$ cat src/rtl/xdisp_ctrl_if.sv
`default_nettype none
// +--------------------------------------------------------------------------+
// | xdisp_ctrl_if : CPU register bus between the address decoder and        |
// |                 the 7-segment display controller.                       |
// | Revision 1.0                                                            |
// +--------------------------------------------------------------------------+
interface xdisp_ctrl_if #(
   parameter int DATA_W = 32
);
   logic              sel;
   logic              we;
   logic [1:0]        addr;
   logic [DATA_W-1:0] data_in;
   logic [DATA_W-1:0] data_out;

   modport master (output sel, output we, output addr, output data_in, input data_out);
   modport slave  (input sel, input we, input addr, input data_in, output data_out);
endinterface
`default_nettype wire

$ cat src/rtl/xdisp_ctrl.sv
`default_nettype none
// +--------------------------------------------------------------------------+
// | xdisp_ctrl : 4-digit multiplexed 7-segment display controller with      |
// |              double-buffered registers committed at frame boundaries.   |
// | Revision 1.0                                                            |
// +--------------------------------------------------------------------------+
module xdisp_ctrl #(
   parameter int DATA_W      = 32,
   parameter int REFRESH_DIV = 50000,
   parameter int GAP_CYC     = 16
) (
   input  logic             clk,
   input  logic             rst,
   xdisp_ctrl_if.slave      bus,
   output logic [3:0]       an,
   output logic [6:0]       seg,
   output logic             dp
);

   localparam int                CNT_W   = (REFRESH_DIV > 1) ? $clog2(REFRESH_DIV) : 1;
   localparam logic [CNT_W-1:0]  CNT_MAX = CNT_W'(REFRESH_DIV - 1);
   localparam logic [CNT_W-1:0]  ON_END  = CNT_W'(REFRESH_DIV - GAP_CYC);
   localparam logic [8:0]        CTRL_RST = 9'h1F0;

   logic [15:0]      stg_value;
   logic [8:0]       stg_ctrl;
   logic [15:0]      disp_value;
   logic [8:0]       disp_ctrl;
   logic             pending;
   logic [1:0]       digit;
   logic [CNT_W-1:0] cnt;

   logic             wr_value;
   logic             wr_ctrl;
   logic             commit;
   logic             on_phase;
   logic             lit;
   logic [3:0]       nibble;
   logic [6:0]       seg_next;
   logic [DATA_W-1:0] rdata;
   logic             unused_bits;

   assign wr_value = bus.sel && bus.we && (bus.addr == 2'd0);
   assign wr_ctrl  = bus.sel && bus.we && (bus.addr == 2'd1);
   // Last gap cycle of digit 3 closes the frame.
   assign commit   = (cnt == CNT_MAX) && (digit == 2'd3);
   assign on_phase = (cnt < ON_END);
   assign lit      = on_phase && disp_ctrl[8] && disp_ctrl[4 + {30'd0, digit}];
   assign nibble   = disp_value[{digit, 2'b00} +: 4];
   assign unused_bits = ^bus.data_in[DATA_W-1:16];

   always_comb begin
      seg_next = 7'h7F;
      case (nibble)
         4'h0: seg_next = 7'h40;
         4'h1: seg_next = 7'h79;
         4'h2: seg_next = 7'h24;
         4'h3: seg_next = 7'h30;
         4'h4: seg_next = 7'h19;
         4'h5: seg_next = 7'h12;
         4'h6: seg_next = 7'h02;
         4'h7: seg_next = 7'h78;
         4'h8: seg_next = 7'h00;
         4'h9: seg_next = 7'h10;
         4'hA: seg_next = 7'h08;
         4'hB: seg_next = 7'h03;
         4'hC: seg_next = 7'h46;
         4'hD: seg_next = 7'h21;
         4'hE: seg_next = 7'h06;
         4'hF: seg_next = 7'h0E;
         default: seg_next = 7'h7F;
      endcase
   end

   // Reads expose the staging copy so software sees what it last wrote.
   always_comb begin
      rdata = '0;
      case (bus.addr)
         2'd0: rdata[15:0] = stg_value;
         2'd1: rdata[8:0]  = stg_ctrl;
         2'd2: rdata[2:0]  = {pending, digit};
         default: rdata = '0;
      endcase
   end
   assign bus.data_out = rdata;

   always_ff @(posedge clk or negedge rst) begin
      if (!rst) begin
         stg_value <= 16'h0000;
         stg_ctrl  <= CTRL_RST;
         pending   <= 1'b0;
      end else begin
         if (wr_value) stg_value <= bus.data_in[15:0];
         if (wr_ctrl)  stg_ctrl  <= bus.data_in[8:0];
         // A write on the commit edge keeps pending set for the next frame.
         if (wr_value || wr_ctrl) pending <= 1'b1;
         else if (commit)         pending <= 1'b0;
      end
   end

   always_ff @(posedge clk or negedge rst) begin
      if (!rst) begin
         disp_value <= 16'h0000;
         disp_ctrl  <= CTRL_RST;
      end else if (commit) begin
         disp_value <= stg_value;
         disp_ctrl  <= stg_ctrl;
      end
   end

   always_ff @(posedge clk or negedge rst) begin
      if (!rst) begin
         cnt   <= '0;
         digit <= 2'd0;
      end else if (cnt == CNT_MAX) begin
         cnt   <= '0;
         digit <= digit + 2'd1;
      end else begin
         cnt   <= cnt + 1'b1;
      end
   end

   always_ff @(posedge clk or negedge rst) begin
      if (!rst) begin
         an  <= 4'hF;
         seg <= 7'h7F;
         dp  <= 1'b1;
      end else begin
         an  <= lit ? ~(4'b0001 << digit) : 4'hF;
         seg <= seg_next;
         dp  <= lit ? ~disp_ctrl[digit] : 1'b1;
      end
   end

endmodule
`default_nettype wire
$ cat src/flat_wrapper.sv
// flat-port wrapper written by rule: the top's interface ports become plain ports
module xdisp_ctrl_flat 
#(
   parameter int DATA_W      = 32,
   parameter int REFRESH_DIV = 50000,
   parameter int GAP_CYC     = 16
)
  (clk, rst, an, seg, dp, bus_sel, bus_we, bus_addr, bus_data_in, bus_data_out);
  xdisp_ctrl_if #(.DATA_W(DATA_W)) bus_i ();
  input  logic clk;
  input  logic rst;
  output logic [3:0] an;
  output logic [6:0] seg;
  output logic dp;
  input wire logic [$bits(bus_i.sel)-1:0] bus_sel;
  input wire logic [$bits(bus_i.we)-1:0] bus_we;
  input wire logic [$bits(bus_i.addr)-1:0] bus_addr;
  input wire logic [$bits(bus_i.data_in)-1:0] bus_data_in;
  output wire logic [$bits(bus_i.data_out)-1:0] bus_data_out;
  assign bus_i.sel = bus_sel;
  assign bus_i.we = bus_we;
  assign bus_i.addr = bus_addr;
  assign bus_i.data_in = bus_data_in;
  assign bus_data_out = bus_i.data_out;
  xdisp_ctrl #(.DATA_W(DATA_W), .REFRESH_DIV(REFRESH_DIV), .GAP_CYC(GAP_CYC)) u_core (.clk(clk), .rst(rst), .bus(bus_i), .an(an), .seg(seg), .dp(dp));
endmodule
$ cat config.mk
export PLATFORM = ihp-sg13g2
export DESIGN_NAME = xdisp_ctrl_flat
export DESIGN_NICKNAME = d
export VERILOG_FILES = /design/src/rtl/xdisp_ctrl_if.sv /design/src/rtl/xdisp_ctrl.sv /design/src/flat_wrapper.sv
export SDC_FILE = /design/constraint.sdc
export NUM_CORES = 1
export LEC_CHECK = 0
export ABC_AREA = 0
export ABC_CLOCK_PERIOD_IN_PS = 2100
export BUFFER_PORTS_ARGS = -buffer_cell sg13g2_buf_4
export CAP_MARGIN = 5
export CELL_PAD_IN_SITES_DETAIL_PLACEMENT = 1
export CELL_PAD_IN_SITES_GLOBAL_PLACEMENT = 2
export CORE_MARGIN = 25
export CORE_UTILIZATION = 32
export DETAILED_ROUTE_END_ITERATION = 10
export GPL_TIMING_DRIVEN = 0
export PLACE_DENSITY_LB_ADDON = 0.1
export SYNTH_ARGS = -nofsm -noshare
export SYNTH_HDL_FRONTEND = slang
export SYNTH_SLANG_ARGS = --single-unit
export TNS_END_PERCENT = 5
$ cat constraint.sdc
create_clock -name clk -period 2.1 [get_ports clk]
set_input_delay 0.42 -clock clk [delete_from_list [all_inputs] [get_ports clk]]
set_output_delay 0.42 -clock clk [all_outputs]
set_load 0.01 [all_outputs]
Word level (Yosys, flattened, before mapping)
Memories as Yosys holds them, arrays and structs flattened. A register that Yosys moved wholly into a read port is not among the register bits.
Index checks and enable logic that the tools add are counted.
{ "totals": {"ff_bits": 74, "latchBits": 0, "mem_bits_rw": 0, "rom_bits": 112, "in_bits": 38, "output_inout_bits": 44, "word_cells": 46, "memories": 1} }
{ "op_classes": {"addsub": 3, "n_mul": 0, "div_mod_pow": 0, "magnitude_cmp": 3, "n_eq_ne": 4, "n_shift": 2, "mux": 12, "bitwise": 2, "reduce_logical": 10} }
{ "mem_list": {"columns": ["memory", "words", "word_bits", "read_ports", "rd_ports_with_merged_regs", "wr", "line_no", "text"], "rows": [
  ["(name not given)", 16, 7, 1, 1, 0, "xdisp_ctrl.sv:54", "case (nibble)"]
]} }
{ "ops": {"columns": ["operator", "count"], "rows": [
  ["$lt A32 B5 Y1 const B", 1],
  ["$add A16 B1 Y16 const B", 1],
  ["$eq A16 B16 Y1 const B", 1],
  ["$lt A16 B16 Y1 const B", 1],
  ["$mux W16", 1],
  ["$shiftx A16 B5 Y4", 1],
  ["$pmux W6 S2", 1],
  ["$pmux W3 S3", 1],
  ["$mux W7", 1],
  ["$logic_and A1 B1 Y1", 6],
  ["$lt A2 B5 Y1 const B", 1],
  ["$mux W1", 5],
  ["$add A3 B2 Y4 const A", 1],
  ["$bmux W1 S4", 1],
  ["$eq A2 B2 Y1 const B", 2],
  ["$mux W4", 1],
  ["$not A4 Y4", 1],
  ["$shl A1 B2 Y4 const A", 1],
  ["$add A2 B1 Y2 const B", 1],
  ["$bmux W1 S2", 1],
  ["$eq A2 B1 Y1 const B", 1],
  ["$logic_not A2 Y1", 1],
  ["$reduce_bool A2 Y1", 1],
  ["$logic_not A1 Y1", 1],
  ["other kinds (2)", 2]
]} }

Logic depth before layout (Yosys ltp)
Gate-level depths: netlist of run 1.
{ "depth": {"word_depth": 5, "ltp_mapped": 7} }

Worst setup path before layout of run 1
Ideal clock, no wire load.
{ "synth_timing": {"kind": "input to register", "startpoint": "input bus_we", "endpoint": "register u_core.stg_value[0]", "setup_time_ps": 122, "t_arrival_ps": 1163, "required_time_ps": 1978, "path_slack_ps": 816, "stages": 4, "path_buffers": 1, "cell_sequence": "nand2_1 -> nor3_2 -> buf_1 -> mux2_1"} }
{ "synth_via": {"elab_chain_cells": 2} }
{ "synth_lines": {"columns": ["element", "line_no", "text"], "rows": [
  ["from (decl)", "flat_wrapper.sv:16", "input wire logic [$bits(bus_i.we)-1:0] bus_we;"],
  ["$logic_and A1 B1 Y1 (2 in a row)", "xdisp_ctrl.sv:43", "assign wr_value = bus.sel && bus.we && (bus.addr == 2'd0);"],
  ["to (signal assigned)", "xdisp_ctrl.sv:93", "if (wr_value) stg_value <= bus.data_in[15:0];"],
  ["to (decl)", "xdisp_ctrl.sv:25", "logic [15:0] stg_value;"]
]} }
Every way passes these cells.
A chain may end at the register's enable or synchronous reset.

Final worst setup path of run 1
{ "layout_timing": {"startpoint": "register u_core.cnt[0]", "endpoint": "register u_core.disp_ctrl[7]"} }
{ "layout_via": {"elab_chain_cells": 2} }
{ "layout_lines": {"columns": ["element", "line_no", "text"], "rows": [
  ["from (decl)", "xdisp_ctrl.sv:31", "logic [CNT_W-1:0] cnt;"],
  ["from (signal assigned)", "xdisp_ctrl.sv:119", "cnt <= cnt + 1'b1;"],
  ["$eq A16 B16 Y1", "xdisp_ctrl.sv:46", "assign commit = (cnt == CNT_MAX) && (digit == 2'd3);"],
  ["$logic_and A1 B1 Y1", "xdisp_ctrl.sv:46", null],
  ["to (signal assigned)", "xdisp_ctrl.sv:107", "disp_ctrl <= stg_ctrl;"],
  ["to (decl)", "xdisp_ctrl.sv:28", "logic [8:0] disp_ctrl;"]
]} }
Every way passes these cells.

==> flow_metrics.env, run 1 <==
export IMPL_area_delta_synth_final_pct=27.1
export IMPL_crit_path_end_kind="flop"
export IMPL_viasPerCell=5.73
export IMPL_wirelength_metal2_um=6580
export IMPL_syn_inst=334
export IMPL_synth_top_area_cell="dfrbpq_1"
export IMPL_io_buffer_count=49
export IMPL_synth_seq_cells=81
export IMPL_grt_setup_unrepaired="false"
export IMPL_synth_seq_area_share_pct=58.1
export IMPL_antenna_found_initial=0
export IMPL_num_antenna_cells=0
export IMPL_finalClockSkew_ns=0.00863
export IMPL_grt_pass1_wl_um=21300
export IMPL_cts_resized=0
export IMPL_arrival_ns=1.89
export IMPL_maxSlewHeadroom_pct=79.0
export IMPL_max_freq_mhz=584
export IMPL_root_buffer="buf_8"
export IMPL_power_frac_comb_pct=5.2
export IMPL_synth_area_mm2=0.00683
export IMPL_synthTopCellsByArea="dfrbpq_1, mux2_1, xnor2_1"
export IMPL_overflow=0
export IMPL_switchingPower_uw=666
export IMPL_slew_violations=0
export IMPL_fin_crit_sh_pct=81.5
export IMPL_pwr_share_seq_pct=54.2
export IMPL_die_area_mm2=0.0385
export IMPL_taps=0
export IMPL_wl_metal3_um=7110
export IMPL_rows=38
export IMPL_synth_top_area_share_pct=58.1
export IMPL_synth_flop_cell="dfrbpq_1"
export IMPL_core_area_mm2=0.0209
export IMPL_die_x_um=196
export IMPL_switching_share_pct=16.1
export IMPL_hold_path_class="in2reg"
export IMPL_synth_compound_area_share_pct=3.35
export IMPL_first_pass_iters=4
export IMPL_ys_types=29
export IMPL_start_kind="flop"
export IMPL_drive_gt1_share_pct=16.4
export IMPL_final_core_util_pct=41.6
export IMPL_dp_hpwl_um=11000
export IMPL_clkPwrFrac_pct=40.6
export IMPL_ios=82
export IMPL_fillers=1390
export IMPL_drv_fanout=1
export IMPL_place_congestion=0.563
export IMPL_dr_wl_metal4_um=102
export IMPL_cts_hold_buf=0
export IMPL_crit_family="buffers and inverters"
export IMPL_syn_mean_instance_area_um2=20.5
export IMPL_post_synth_top_count_cell="dfrbpq_1"
export IMPL_finalSetupViolCount=0
export IMPL_numCtsBuffers=17
export IMPL_drtAntennaViolNets=0
export IMPL_htree_levels=4
export IMPL_cp_required_ns=2.27
export IMPL_cp_slowest_stage_delay_ns=0.22
export IMPL_grt_max_degree=17
export IMPL_synth_mux_area_share_pct=14.7
export IMPL_path_buf_inv=5
export IMPL_p_leak_nw=786
export IMPL_clk_pin_slew_ns=0.03
export IMPL_drv_cap=0
export IMPL_status="finished, violations left"
export IMPL_worstMarginPinSlew_ns=0.528
export IMPL_routedWlPerCell_um=30.1
export IMPL_grt_pass1_vias=2999
export IMPL_clk_latency_ns=0.30
export IMPL_drt_iter0_markers=103
export IMPL_ys_warn_count=1
export IMPL_synth_comb_area_leader="multiplexers"
export IMPL_crit_chain="nand4_1 -> buf_4 -> buf_1 -> nor4_2 -> nand4_1 -> buf_4 -> buf_8 -> buf_1 -> mux2_1"
export IMPL_die_y_um=196
export IMPL_p_int_mw=3.46
export IMPL_cts_setup_buffers=0
export IMPL_cts_tree="built"
export IMPL_finalWirelength_um=13800
export IMPL_crit_slowest_cell="dfrbpq_1"
export IMPL_criticalPathCategory="reg2reg"
export IMPL_via_count=2623
export IMPL_ir_drop_mv=4.02
export IMPL_power_density_mw_per_mm2=475
export IMPL_post_route_drc_count=0
export IMPL_min_period_ns=1.71
export IMPL_tns_ns=0
export IMPL_synth_xor_area_share_pct=3.82
export IMPL_synth_top_cells_by_count="dfrbpq_1, mux2_1, buf_1, nand2_1, nor2_1"
export IMPL_initial_core_util_pct=32.7
export IMPL_clockBufferDepth=2
export IMPL_design_final_nets=483
export IMPL_grt_use_total_pct=5.01
export IMPL_critical_path_max_fanout=8
export IMPL_ff2ff_setup_slack_ns=0.39
export IMPL_yosys_area_share_simple_pct=14.4
export IMPL_cts_sinks=81
export IMPL_finalHoldViolCount=0
export IMPL_violations="fanout limit"
export IMPL_fin_hold_ws_ns=0.279
routing by layer:
layer   vias up  global-route usage, %  part of all wire [%]
Metal5        -                      0                     0
Metal4        0                      0                  0.74
Metal3       17                   9.23                    52
Metal2     1200                   10.9                    48
Metal1     1406                      -                     -
cells by family after synthesis:
| family | Yosys count |
|---|---|
| AOI/OAI and AO/OA | 24 |
| xor gates and xnor gates | 18 |
| buffers and inverters | 50 |
| DFF | 81 |
| muxes | 50 |
| other | 1 |
| and+or+nand+nor | 110 |
sequential cells by signal, summed over array words and instances, names as in the netlist:
signal             count
u_core.cnt            16
u_core.disp_value     16
u_core.stg_value      16
u_core.disp_ctrl       9
u_core.stg_ctrl        9
u_core.seg             7
u_core.an              4
u_core.digit           2
u_core.dp              1
u_core.pending         1
power groups by stage:
stage / Clock, mW / Sequential, mW / Combinational, mW
floorplan: 0 / 2.23 / 0.108
global placement: 0 / 2.26 / 0.200
detailed placement: 0 / 2.26 / 0.214
CTS: 1.71 / 2.24 / 0.214
global route: 1.78 / 2.25 / 0.234
finish: 1.68 / 2.24 / 0.213
layout make-up:
| type | count | area [µm²] | share of cell area (%) |
|---|---|---|---|
| Buffer | 29 | 261 | 3.01 |
| Clock buffer | 17 | 749 | 8.63 |
| Clock inverter | 15 | 81.6 | 0.940 |
| Inverter | 21 | 114 | 1.32 |
| Multi-Input combinational cell | 202 | 2480 | 28.6 |
| Sequential cell | 81 | 3970 | 45.7 |
| Tie cell | 16 | 116 | 1.34 |
| Timing Repair Buffer | 77 | 914 | 10.5 |
placed cells by master (no fill, tap or decap):
| cell type | count |
|---|---|
| a21o_1 | 1 |
| a21oi_1 | 15 |
| a221oi_1 | 1 |
| a22oi_1 | 1 |
| and2_1 | 13 |
| and3_1 | 5 |
| and4_1 | 1 |
| buf_1 | 51 |
| buf_16 | 16 |
| buf_2 | 2 |
| buf_4 | 51 |
| buf_8 | 3 |
| dfrbpq_1 | 81 |
| inv_1 | 36 |
| mux2_1 | 45 |
| mux4_1 | 5 |
| nand2_1 | 23 |
| nand2b_1 | 13 |
| nand3_1 | 5 |
| nand4_1 | 5 |
| nor2_1 | 22 |
| nor2b_1 | 4 |
| nor3_1 | 14 |
| nor3_2 | 1 |
| nor4_1 | 2 |
| nor4_2 | 2 |
| o21ai_1 | 6 |
| tielo | 16 |
| xnor2_1 | 15 |
| xor2_1 | 3 |
metrics by stage:
| stage | area (µm²) | power, mW | std cells | setup slack (ns) |
|---|---|---|---|---|
| after floorplan | 6940 | 2.34 | 349 | 0.816 |
| after global placement | 7650 | 2.46 | 398 | 0.316 |
| final | 8690 | 4.13 | 458 | 0.388 |
| after CTS | 8690 | 4.17 | 458 | 0.341 |
| after detailed placement | 7860 | 2.47 | 426 | 0.342 |
| after global routing | 8690 | 4.26 | 458 | 0.186 |
final timing paths:
kind	from	cells past startpoint	to
setup / recovery	u_core.cnt[0]	9	u_core.disp_ctrl[7]
hold / removal	bus_data_in[6]	2	u_core.stg_ctrl[6]
setup reg to reg	u_core.cnt[0]	9	u_core.disp_ctrl[7]
hold reg to reg	u_core.cnt[3]	1	u_core.cnt[3]
max in group asynchronous	rst	4	u_core.disp_ctrl[8]
min in group asynchronous	rst	2	u_core.stg_ctrl[8]
Note: power is estimated with default switching activity, not from simulation.
==> run 2: changes to the inputs <==
--- a/config.mk
+++ b/config.mk
@@ -6,7 +6,7 @@
 export NUM_CORES = 1
 export LEC_CHECK = 0
 export ABC_AREA = 0
-export ABC_CLOCK_PERIOD_IN_PS = 2100
+export ABC_CLOCK_PERIOD_IN_PS = 1400
 export BUFFER_PORTS_ARGS = -buffer_cell sg13g2_buf_4
 export CAP_MARGIN = 5
 export CELL_PAD_IN_SITES_DETAIL_PLACEMENT = 1
==> constraint.sdc (replaced) <==
create_clock -name clk -period 1.4 [get_ports clk]
set_input_delay 0.28 -clock clk [delete_from_list [all_inputs] [get_ports clk]]
set_output_delay 0.28 -clock clk [all_outputs]
set_load 0.01 [all_outputs]
==> run 2 against run 1 <==
The run still ends with fanout limit unresolved. Cell area grew 2.5%. Worst hold slack worse by 0.14 ns. Core utilization rose by 1.1 points. Power is 50% higher. Setup slack worse by 0.33 ns. Sequential power increased by 50%. Flip-flop and latch count is the same. Non-clock buffer count is 9 higher.
==> flow_metrics.env, run 2 (same netlist as run 1, synthesis figures left out) <==
export IMPL_maxSlewHeadroom_pct=79.7
export IMPL_num_antenna_cells=0
export IMPL_drv_fanout=1
export IMPL_dp_hpwl_um=11000
export IMPL_drt_iter0_markers=75
export IMPL_die_x_um=196
export IMPL_cts_tree="built"
export IMPL_design_final_nets=492
export IMPL_p_int_mw=5.19
export IMPL_r2r_cells=7
export IMPL_cp_required_ns=1.12
export IMPL_via_count=2663
export IMPL_finalWirelength_um=14100
export IMPL_wl_metal3_um=7160
export IMPL_critical_path_max_fanout=8
export IMPL_ir_drop_mv=27.7
export IMPL_drv_cap=0
export IMPL_antenna_found_initial=0
export IMPL_reg2reg_from="u_core.digit[1]"
export IMPL_routedWlPerCell_um=30.1
export IMPL_worstMarginPinSlew_ns=0.508
export IMPL_area_delta_synth_final_pct=30.4
export IMPL_final_area_mm2=0.00891
export IMPL_dpl_instance_area_mm2=0.00786
export IMPL_power_density_mw_per_mm2=696
export IMPL_layout_commonest_cell="dfrbpq_1"
export IMPL_crit_start="bus_addr[0]"
export IMPL_fin_crit_sh_pct=95.6
export IMPL_status="finished, violations left"
export IMPL_viasPerCell=5.70
export IMPL_clk_pin_slew_ns=0.03
export IMPL_die_y_um=196
export IMPL_htree_levels=4
export IMPL_initial_core_util_pct=32.7
export IMPL_power_frac_comb_pct=5.2
export IMPL_grt_pass1_vias=3013
export IMPL_die_area_mm2=0.0385
export IMPL_top_regs="u_core.cnt x16, u_core.disp_value x16, u_core.stg_value x16"
export IMPL_power_total_mw=6.20
export IMPL_finalClockSkew_ns=0.00808
export IMPL_clockBufferDepth=2
export IMPL_finalHoldViolCount=0
export IMPL_r2r_end="u_core.an[2]"
export IMPL_dr_wl_metal4_um=63
export IMPL_slew_violations=0
export IMPL_wirelength_metal2_um=6850
export IMPL_arrival_ns=1.06
export IMPL_endpoint="bus_data_out[0]"
export IMPL_grt_max_degree=17
export IMPL_violations="fanout limit"
export IMPL_globalRoutemetal2Util_pct=11.1
export IMPL_core_area_mm2=0.0209
export IMPL_root_buffer="buf_8"
export IMPL_p_leak_nw=776
export IMPL_pwr_share_seq_pct=54.2
export IMPL_clk_latency_ns=0.30
export IMPL_cts_sinks=81
export IMPL_place_congestion=0.563
export IMPL_min_period_ns=1.34
export IMPL_rows=38
export IMPL_busiest_layer="Metal2"
export IMPL_switchingPower_mw=1.00
export IMPL_post_route_drc_count=0
export IMPL_criticalPathCategory="in2out"
export IMPL_crit_path_end_kind="primary output"
export IMPL_grt_pass1_wl_um=21400
export IMPL_hold_path_class="in2reg"
export IMPL_start_kind="primary input"
export IMPL_first_pass_iters=4
export IMPL_use_metal3_pct=9.24
export IMPL_overflow=0
export IMPL_metal4_usage_pct=0
export IMPL_io_buffer_count=49
export IMPL_fillers=1384
export IMPL_numCtsBuffers=17
export IMPL_clkPwrFrac_pct=40.6
export IMPL_switching_share_pct=16.2
export IMPL_mostFrequentLayoutCells="dfrbpq_1, buf_4, buf_1"
export IMPL_dp_cells=426
export IMPL_drtAntennaViolNets=0
export IMPL_multi_input_area_mm2=0.00250
export IMPL_instances_no_fill=467
export IMPL_max_freq_mhz=748
export IMPL_tns_ns=0
export IMPL_drive_gt1_share_pct=19.7
export IMPL_grt_use_total_pct=5.04
export IMPL_finalSetupViolCount=0
export IMPL_seqCellArea_mm2=0.00397
export IMPL_ff2ff_setup_slack_ns=0.08
export IMPL_ios=82
export IMPL_taps=0
export IMPL_grt_setup_unrepaired="true"
run 2: changes by cell type in the layout (fill, tap and decap cells not counted), moves of 2 or more:
cell | previous run | this run
buf_16 | 16 | 18
dfrbpq_1 | 81 | 78
buf_2 | 2 | 6
buf_8 | 3 | 5
buf_4 | 51 | 53
dfrbpq_2 | 0 | 3
run 2: layer usage:
metal,vias to the layer above,share of wire (%)
Metal4,0,0.45
Metal1,1427,-
Metal5,-,0
Metal3,19,51
Metal2,1217,49
run 2: layout make-up:
| class | instances | area share [%] |
|---|---|---|
| Sequential cell | 81 | 44.6 |
| Multi-Input combinational cell | 202 | 28.1 |
| Timing Repair Buffer | 87 | 12.5 |
| Clock buffer | 17 | 8.41 |
| Buffer | 28 | 2.93 |
| Tie cell | 16 | 1.30 |
| Inverter | 21 | 1.28 |
| Clock inverter | 15 | 0.917 |
run 2: stage by stage:
step	worst slack (ns)	hold slack, ns	utilization, %
floorplan	0.226	0.261	-
global placement	-0.124	0.272	36.6
detailed placement	-0.338	0.276	37.6
CTS	0.000583	0.124	42.0
global route	-0.0651	0.101	42.6
finish	0.0622	0.140	42.6
run 2: power by group through the flow:
stage | combinational, mW | clock (mW) | sequential (mW)
after floorplan | 0.161 | 0 | 3.35
after CTS | 0.321 | 2.57 | 3.37
after global routing | 0.352 | 2.67 | 3.38
after detailed placement | 0.321 | 0 | 3.39
after global placement | 0.301 | 0 | 3.39
final | 0.320 | 2.52 | 3.36
run 2: critical path: stages:
cell	delay [ns]
buf_4	0.08
buf_1	0.11
buf_1	0.19
and2_1	0.13
a21oi_1	0.04
o21ai_1	0.11
buf_4	0.12
run 2: how the worst min path moves through the flow:
| stage | cells past startpoint | endpoint | start | slack, ns |
|---|---|---|---|---|
| floorplan | 1 | u_core.cnt[3] | u_core.cnt[3] | 0.26 |
| global placement | 1 | u_core.cnt[3] | u_core.cnt[3] | 0.27 |
| detailed placement | 1 | u_core.cnt[3] | u_core.cnt[3] | 0.28 |
| CTS | 2 | u_core.stg_ctrl[6] | bus_data_in[6] | 0.12 |
| global route | 2 | u_core.stg_ctrl[6] | bus_data_in[6] | 0.10 |
| finish | 2 | u_core.stg_ctrl[6] | bus_data_in[6] | 0.14 |
run 2: repair_timing:
action                     CTS  global route
pin swaps                    3             4
setup buffers                3             7
setup endpoints to repair   44            45
resized for setup           16            13
hold buffers                 0             0
==> run 3: changes to the inputs <==
--- a/config.mk
+++ b/config.mk
@@ -5,7 +5,7 @@
 export SDC_FILE = /design/constraint.sdc
 export NUM_CORES = 1
 export LEC_CHECK = 0
-export ABC_AREA = 0
+export ABC_AREA = 1
 export ABC_CLOCK_PERIOD_IN_PS = 1400
 export BUFFER_PORTS_ARGS = -buffer_cell sg13g2_buf_4
 export CAP_MARGIN = 5
==> run 3 against run 2 <==
The flow still finishes with violations (fanout limit). Synthesized cell count increased by 28%. Critical path type unchanged. Wire length increased by 7.0%. Global-route usage increased by 0.47 points. Setup slack improved by 0.014 ns. Synthesized area decreased by 1.2%. Core utilization increased by 0.27 points. Clock-buffer cell count unchanged. Via count increased by 16%. Register-to-register slack about the same. Worst hold slack improved by 0.013 ns. Critical endpoint is now bus_data_out[5]. Largest cell class unchanged. Non-clock buffer count increased by 8. Sequential power decreased by 2%.
==> flow_metrics.env, run 3 <==
export IMPL_io_buffer_count=49
export IMPL_routedWlPerCell_um=26.3
export IMPL_synth_top_area_cell="dfrbpq_1"
export IMPL_area_delta_synth_final_pct=31.9
export IMPL_crit_slowest_cell="o21ai_1"
export IMPL_synth_mux_area_share_pct=0.538
export IMPL_numCtsBuffers=17
export IMPL_grt_max_degree=17
export IMPL_clockBufferDepth=2
export IMPL_initial_core_util_pct=32.5
export IMPL_design_final_nets=598
export IMPL_crit_family="buffers and inverters"
export IMPL_drtAntennaViolNets=0
export IMPL_power_total_mw=6.16
export IMPL_ys_types=28
export IMPL_synth_xor_area_share_pct=1.94
export IMPL_dpl_instance_area_mm2=0.00775
export IMPL_top_regs="u_core.cnt x16, u_core.disp_value x16, u_core.stg_value x16"
export IMPL_post_route_drc_count=0
export IMPL_arrival_ns=1.04
export IMPL_clk_pin_slew_ns=0.03
export IMPL_drv_fanout=1
export IMPL_grt_setup_unrepaired="true"
export IMPL_first_pass_iters=4
export IMPL_worstMarginPinSlew_ns=0.308
export IMPL_synth_top_area_share_pct=58.8
export IMPL_core_area_mm2=0.0208
export IMPL_num_antenna_cells=0
export IMPL_cts_sinks=81
export IMPL_path_buf_inv=5
export IMPL_min_period_ns=1.32
export IMPL_ir_drop_mv=13.4
export IMPL_fillers=1444
export IMPL_seqCellArea_mm2=0.00398
export IMPL_critical_path_max_fanout=8
export IMPL_max_freq_mhz=755
export IMPL_finalHoldViolCount=0
export IMPL_die_area_mm2=0.0381
export IMPL_place_congestion=0.530
export IMPL_final_area_mm2=0.00890
export IMPL_drv_cap=0
export IMPL_finalWirelength_um=15100
export IMPL_grt_use_total_pct=5.50
export IMPL_cts_hold_buf=0
export IMPL_synth_seq_area_share_pct=58.8
export IMPL_slew_violations=0
export IMPL_hold_path_startpoint="bus_data_in[1]"
export IMPL_crit_start="bus_addr[1]"
export IMPL_power_density_mw_per_mm2=692
export IMPL_reg2reg_from="u_core.cnt[0]"
export IMPL_mostFrequentLayoutCells="inv_1, dfrbpq_1, nand2_1"
export IMPL_syn_mean_instance_area_um2=15.7
export IMPL_antenna_found_initial=0
export IMPL_grt_pass1_vias=3422
export IMPL_syn_inst=429
export IMPL_synth_area_mm2=0.00675
export IMPL_maxSlewHeadroom_pct=87.7
export IMPL_path_common_cell="buf_4"
export IMPL_crit_chain="buf_4 -> nor2_2 -> inv_2 -> buf_2 -> buf_4 -> o21ai_1 -> buf_4"
export IMPL_dp_hpwl_um=11700
export IMPL_dp_worst_setup_slack_ns=-0.288
export IMPL_synth_top_cells_by_count="dfrbpq_1, inv_1, nand2_1"
export IMPL_die_y_um=195
export IMPL_violations="fanout limit"
export IMPL_grt_pass1_wl_um=23600
export IMPL_synth_compound_area_share_pct=11.1
export IMPL_htree_levels=4
export IMPL_taps=0
export IMPL_setup_ws_ns=0.0759
export IMPL_root_buffer="buf_8"
export IMPL_p_leak_nw=745
export IMPL_synth_seq_cells=81
export IMPL_ios=82
export IMPL_status="finished, violations left"
export IMPL_ys_warn_count=1
export IMPL_cp_required_ns=1.12
export IMPL_die_x_um=195
export IMPL_crit_path_end_kind="primary output"
export IMPL_synth_flop_cell="dfrbpq_1"
export IMPL_post_synth_top_count_cell="dfrbpq_1"
export IMPL_fin_crit_sh_pct=94.6
export IMPL_drive_gt1_share_pct=21.1
export IMPL_criticalPathCategory="in2out"
export IMPL_hold_path_class="in2reg"
export IMPL_via_count=3081
export IMPL_layout_commonest_cell="inv_1"
export IMPL_finalSetupViolCount=0
export IMPL_synth_comb_area_leader="simple AND/OR/NAND/NOR gates"
export IMPL_multi_input_area_mm2=0.00227
export IMPL_cp_slowest_stage_delay_ns=0.13
export IMPL_drt_iter0_markers=102
export IMPL_rows=38
export IMPL_synthTopCellsByArea="dfrbpq_1, o21ai_1, nand2_1"
export IMPL_clk_latency_ns=0.30
export IMPL_start_kind="primary input"
export IMPL_viasPerCell=5.38
export IMPL_finalClockSkew_ns=0.00367
export IMPL_cts_tree="built"
export IMPL_yosys_area_share_simple_pct=18.8
export IMPL_overflow=0
==> run 3: cell types whose count changed after synthesis, moves of 4 or more <==
cell / change
and3_1: -4
nor2_1: +30
and2_1: -11
mux4_1: -5
inv_1: +49
nand2_1: +45
mux2_1: -43
xnor2_1: -8
o21ai_1: +50
nor3_1: -5
a22oi_1: +5
nand2b_1: -12
nand3_1: +4
==> run 3: area by class of cell <==
cell class              instances  area share (%)
inverters                      71            4.42
repair buffers                 97            12.4
tie cells                      16            1.30
flip-flops and latches         81            44.8
multi-input cells             250            25.5
clock buffers                  17            8.42
plain buffers                  26            2.24
clock inverters                15           0.917
==> run 3: per-layer routing <==
metal,up-vias,GRT usage [%],wire (µm)
Metal2,1391,13.4,8040
Metal1,1679,-,-
Metal4,0,0.149,85
Metal5,-,0,0
Metal3,11,8.96,6920
==> run 3: repair_timing <==
action	in CTS	in global routing
setup buffers	18	6
endpoints found under the setup margin	45	53
gates resized for setup	20	26
pin swaps	11	8
gates cloned	0	0
==> run 3: metrics by stage <==
stage | instances | utilization [%] | hold WS [ns] | setup TNS [ns]
3_3_place_gp | 493 | 36.5 | 0.269 | -7.37
5_1_grt | 573 | 42.9 | 0.146 | -0.317
2_1_floorplan | 444 | - | 0.258 | 0
3_5_place_dp | 518 | 37.3 | 0.274 | -8.66
6_report | 573 | 42.9 | 0.153 | 0
4_1_cts | 568 | 42.3 | 0.141 | -0.0501
==> run 3: cells by family after synthesis <==
group	Yosys count
buf+inv	97
other cells	1
compound gates	80
mux	2
xor+xnor	9
simple gates	159
flops	81
==> run 3: worst reg2reg max path: cells and delay by family, from the launching register on <==
family	cells	stage delay, ns
and+or+nand+nor	6	0.49
buffers and inverters	5	0.43
xor gates and xnor gates	1	0.09
DFF	1	0.19
==> run 3: where the power goes <==
part	switching, mW	internal (mW)
Sequential	0.0338	3.24
Clock	0.803	1.74
Combinational	0.193	0.141
==> run 3: path summary, 6_finish.rpt <==
check	endpoint	slack, ns	depth (start not counted)
setup / recovery	bus_data_out[5]	0.08	7
hold / removal	u_core.stg_ctrl[1]	0.15	3
setup reg to reg	u_core.cnt[9]	0.09	12
hold reg to reg	u_core.cnt[0]	0.25	1
max in group asynchronous	u_core.disp_value[0]	0.51	4
min in group asynchronous	u_core.seg[4]	0.52	3
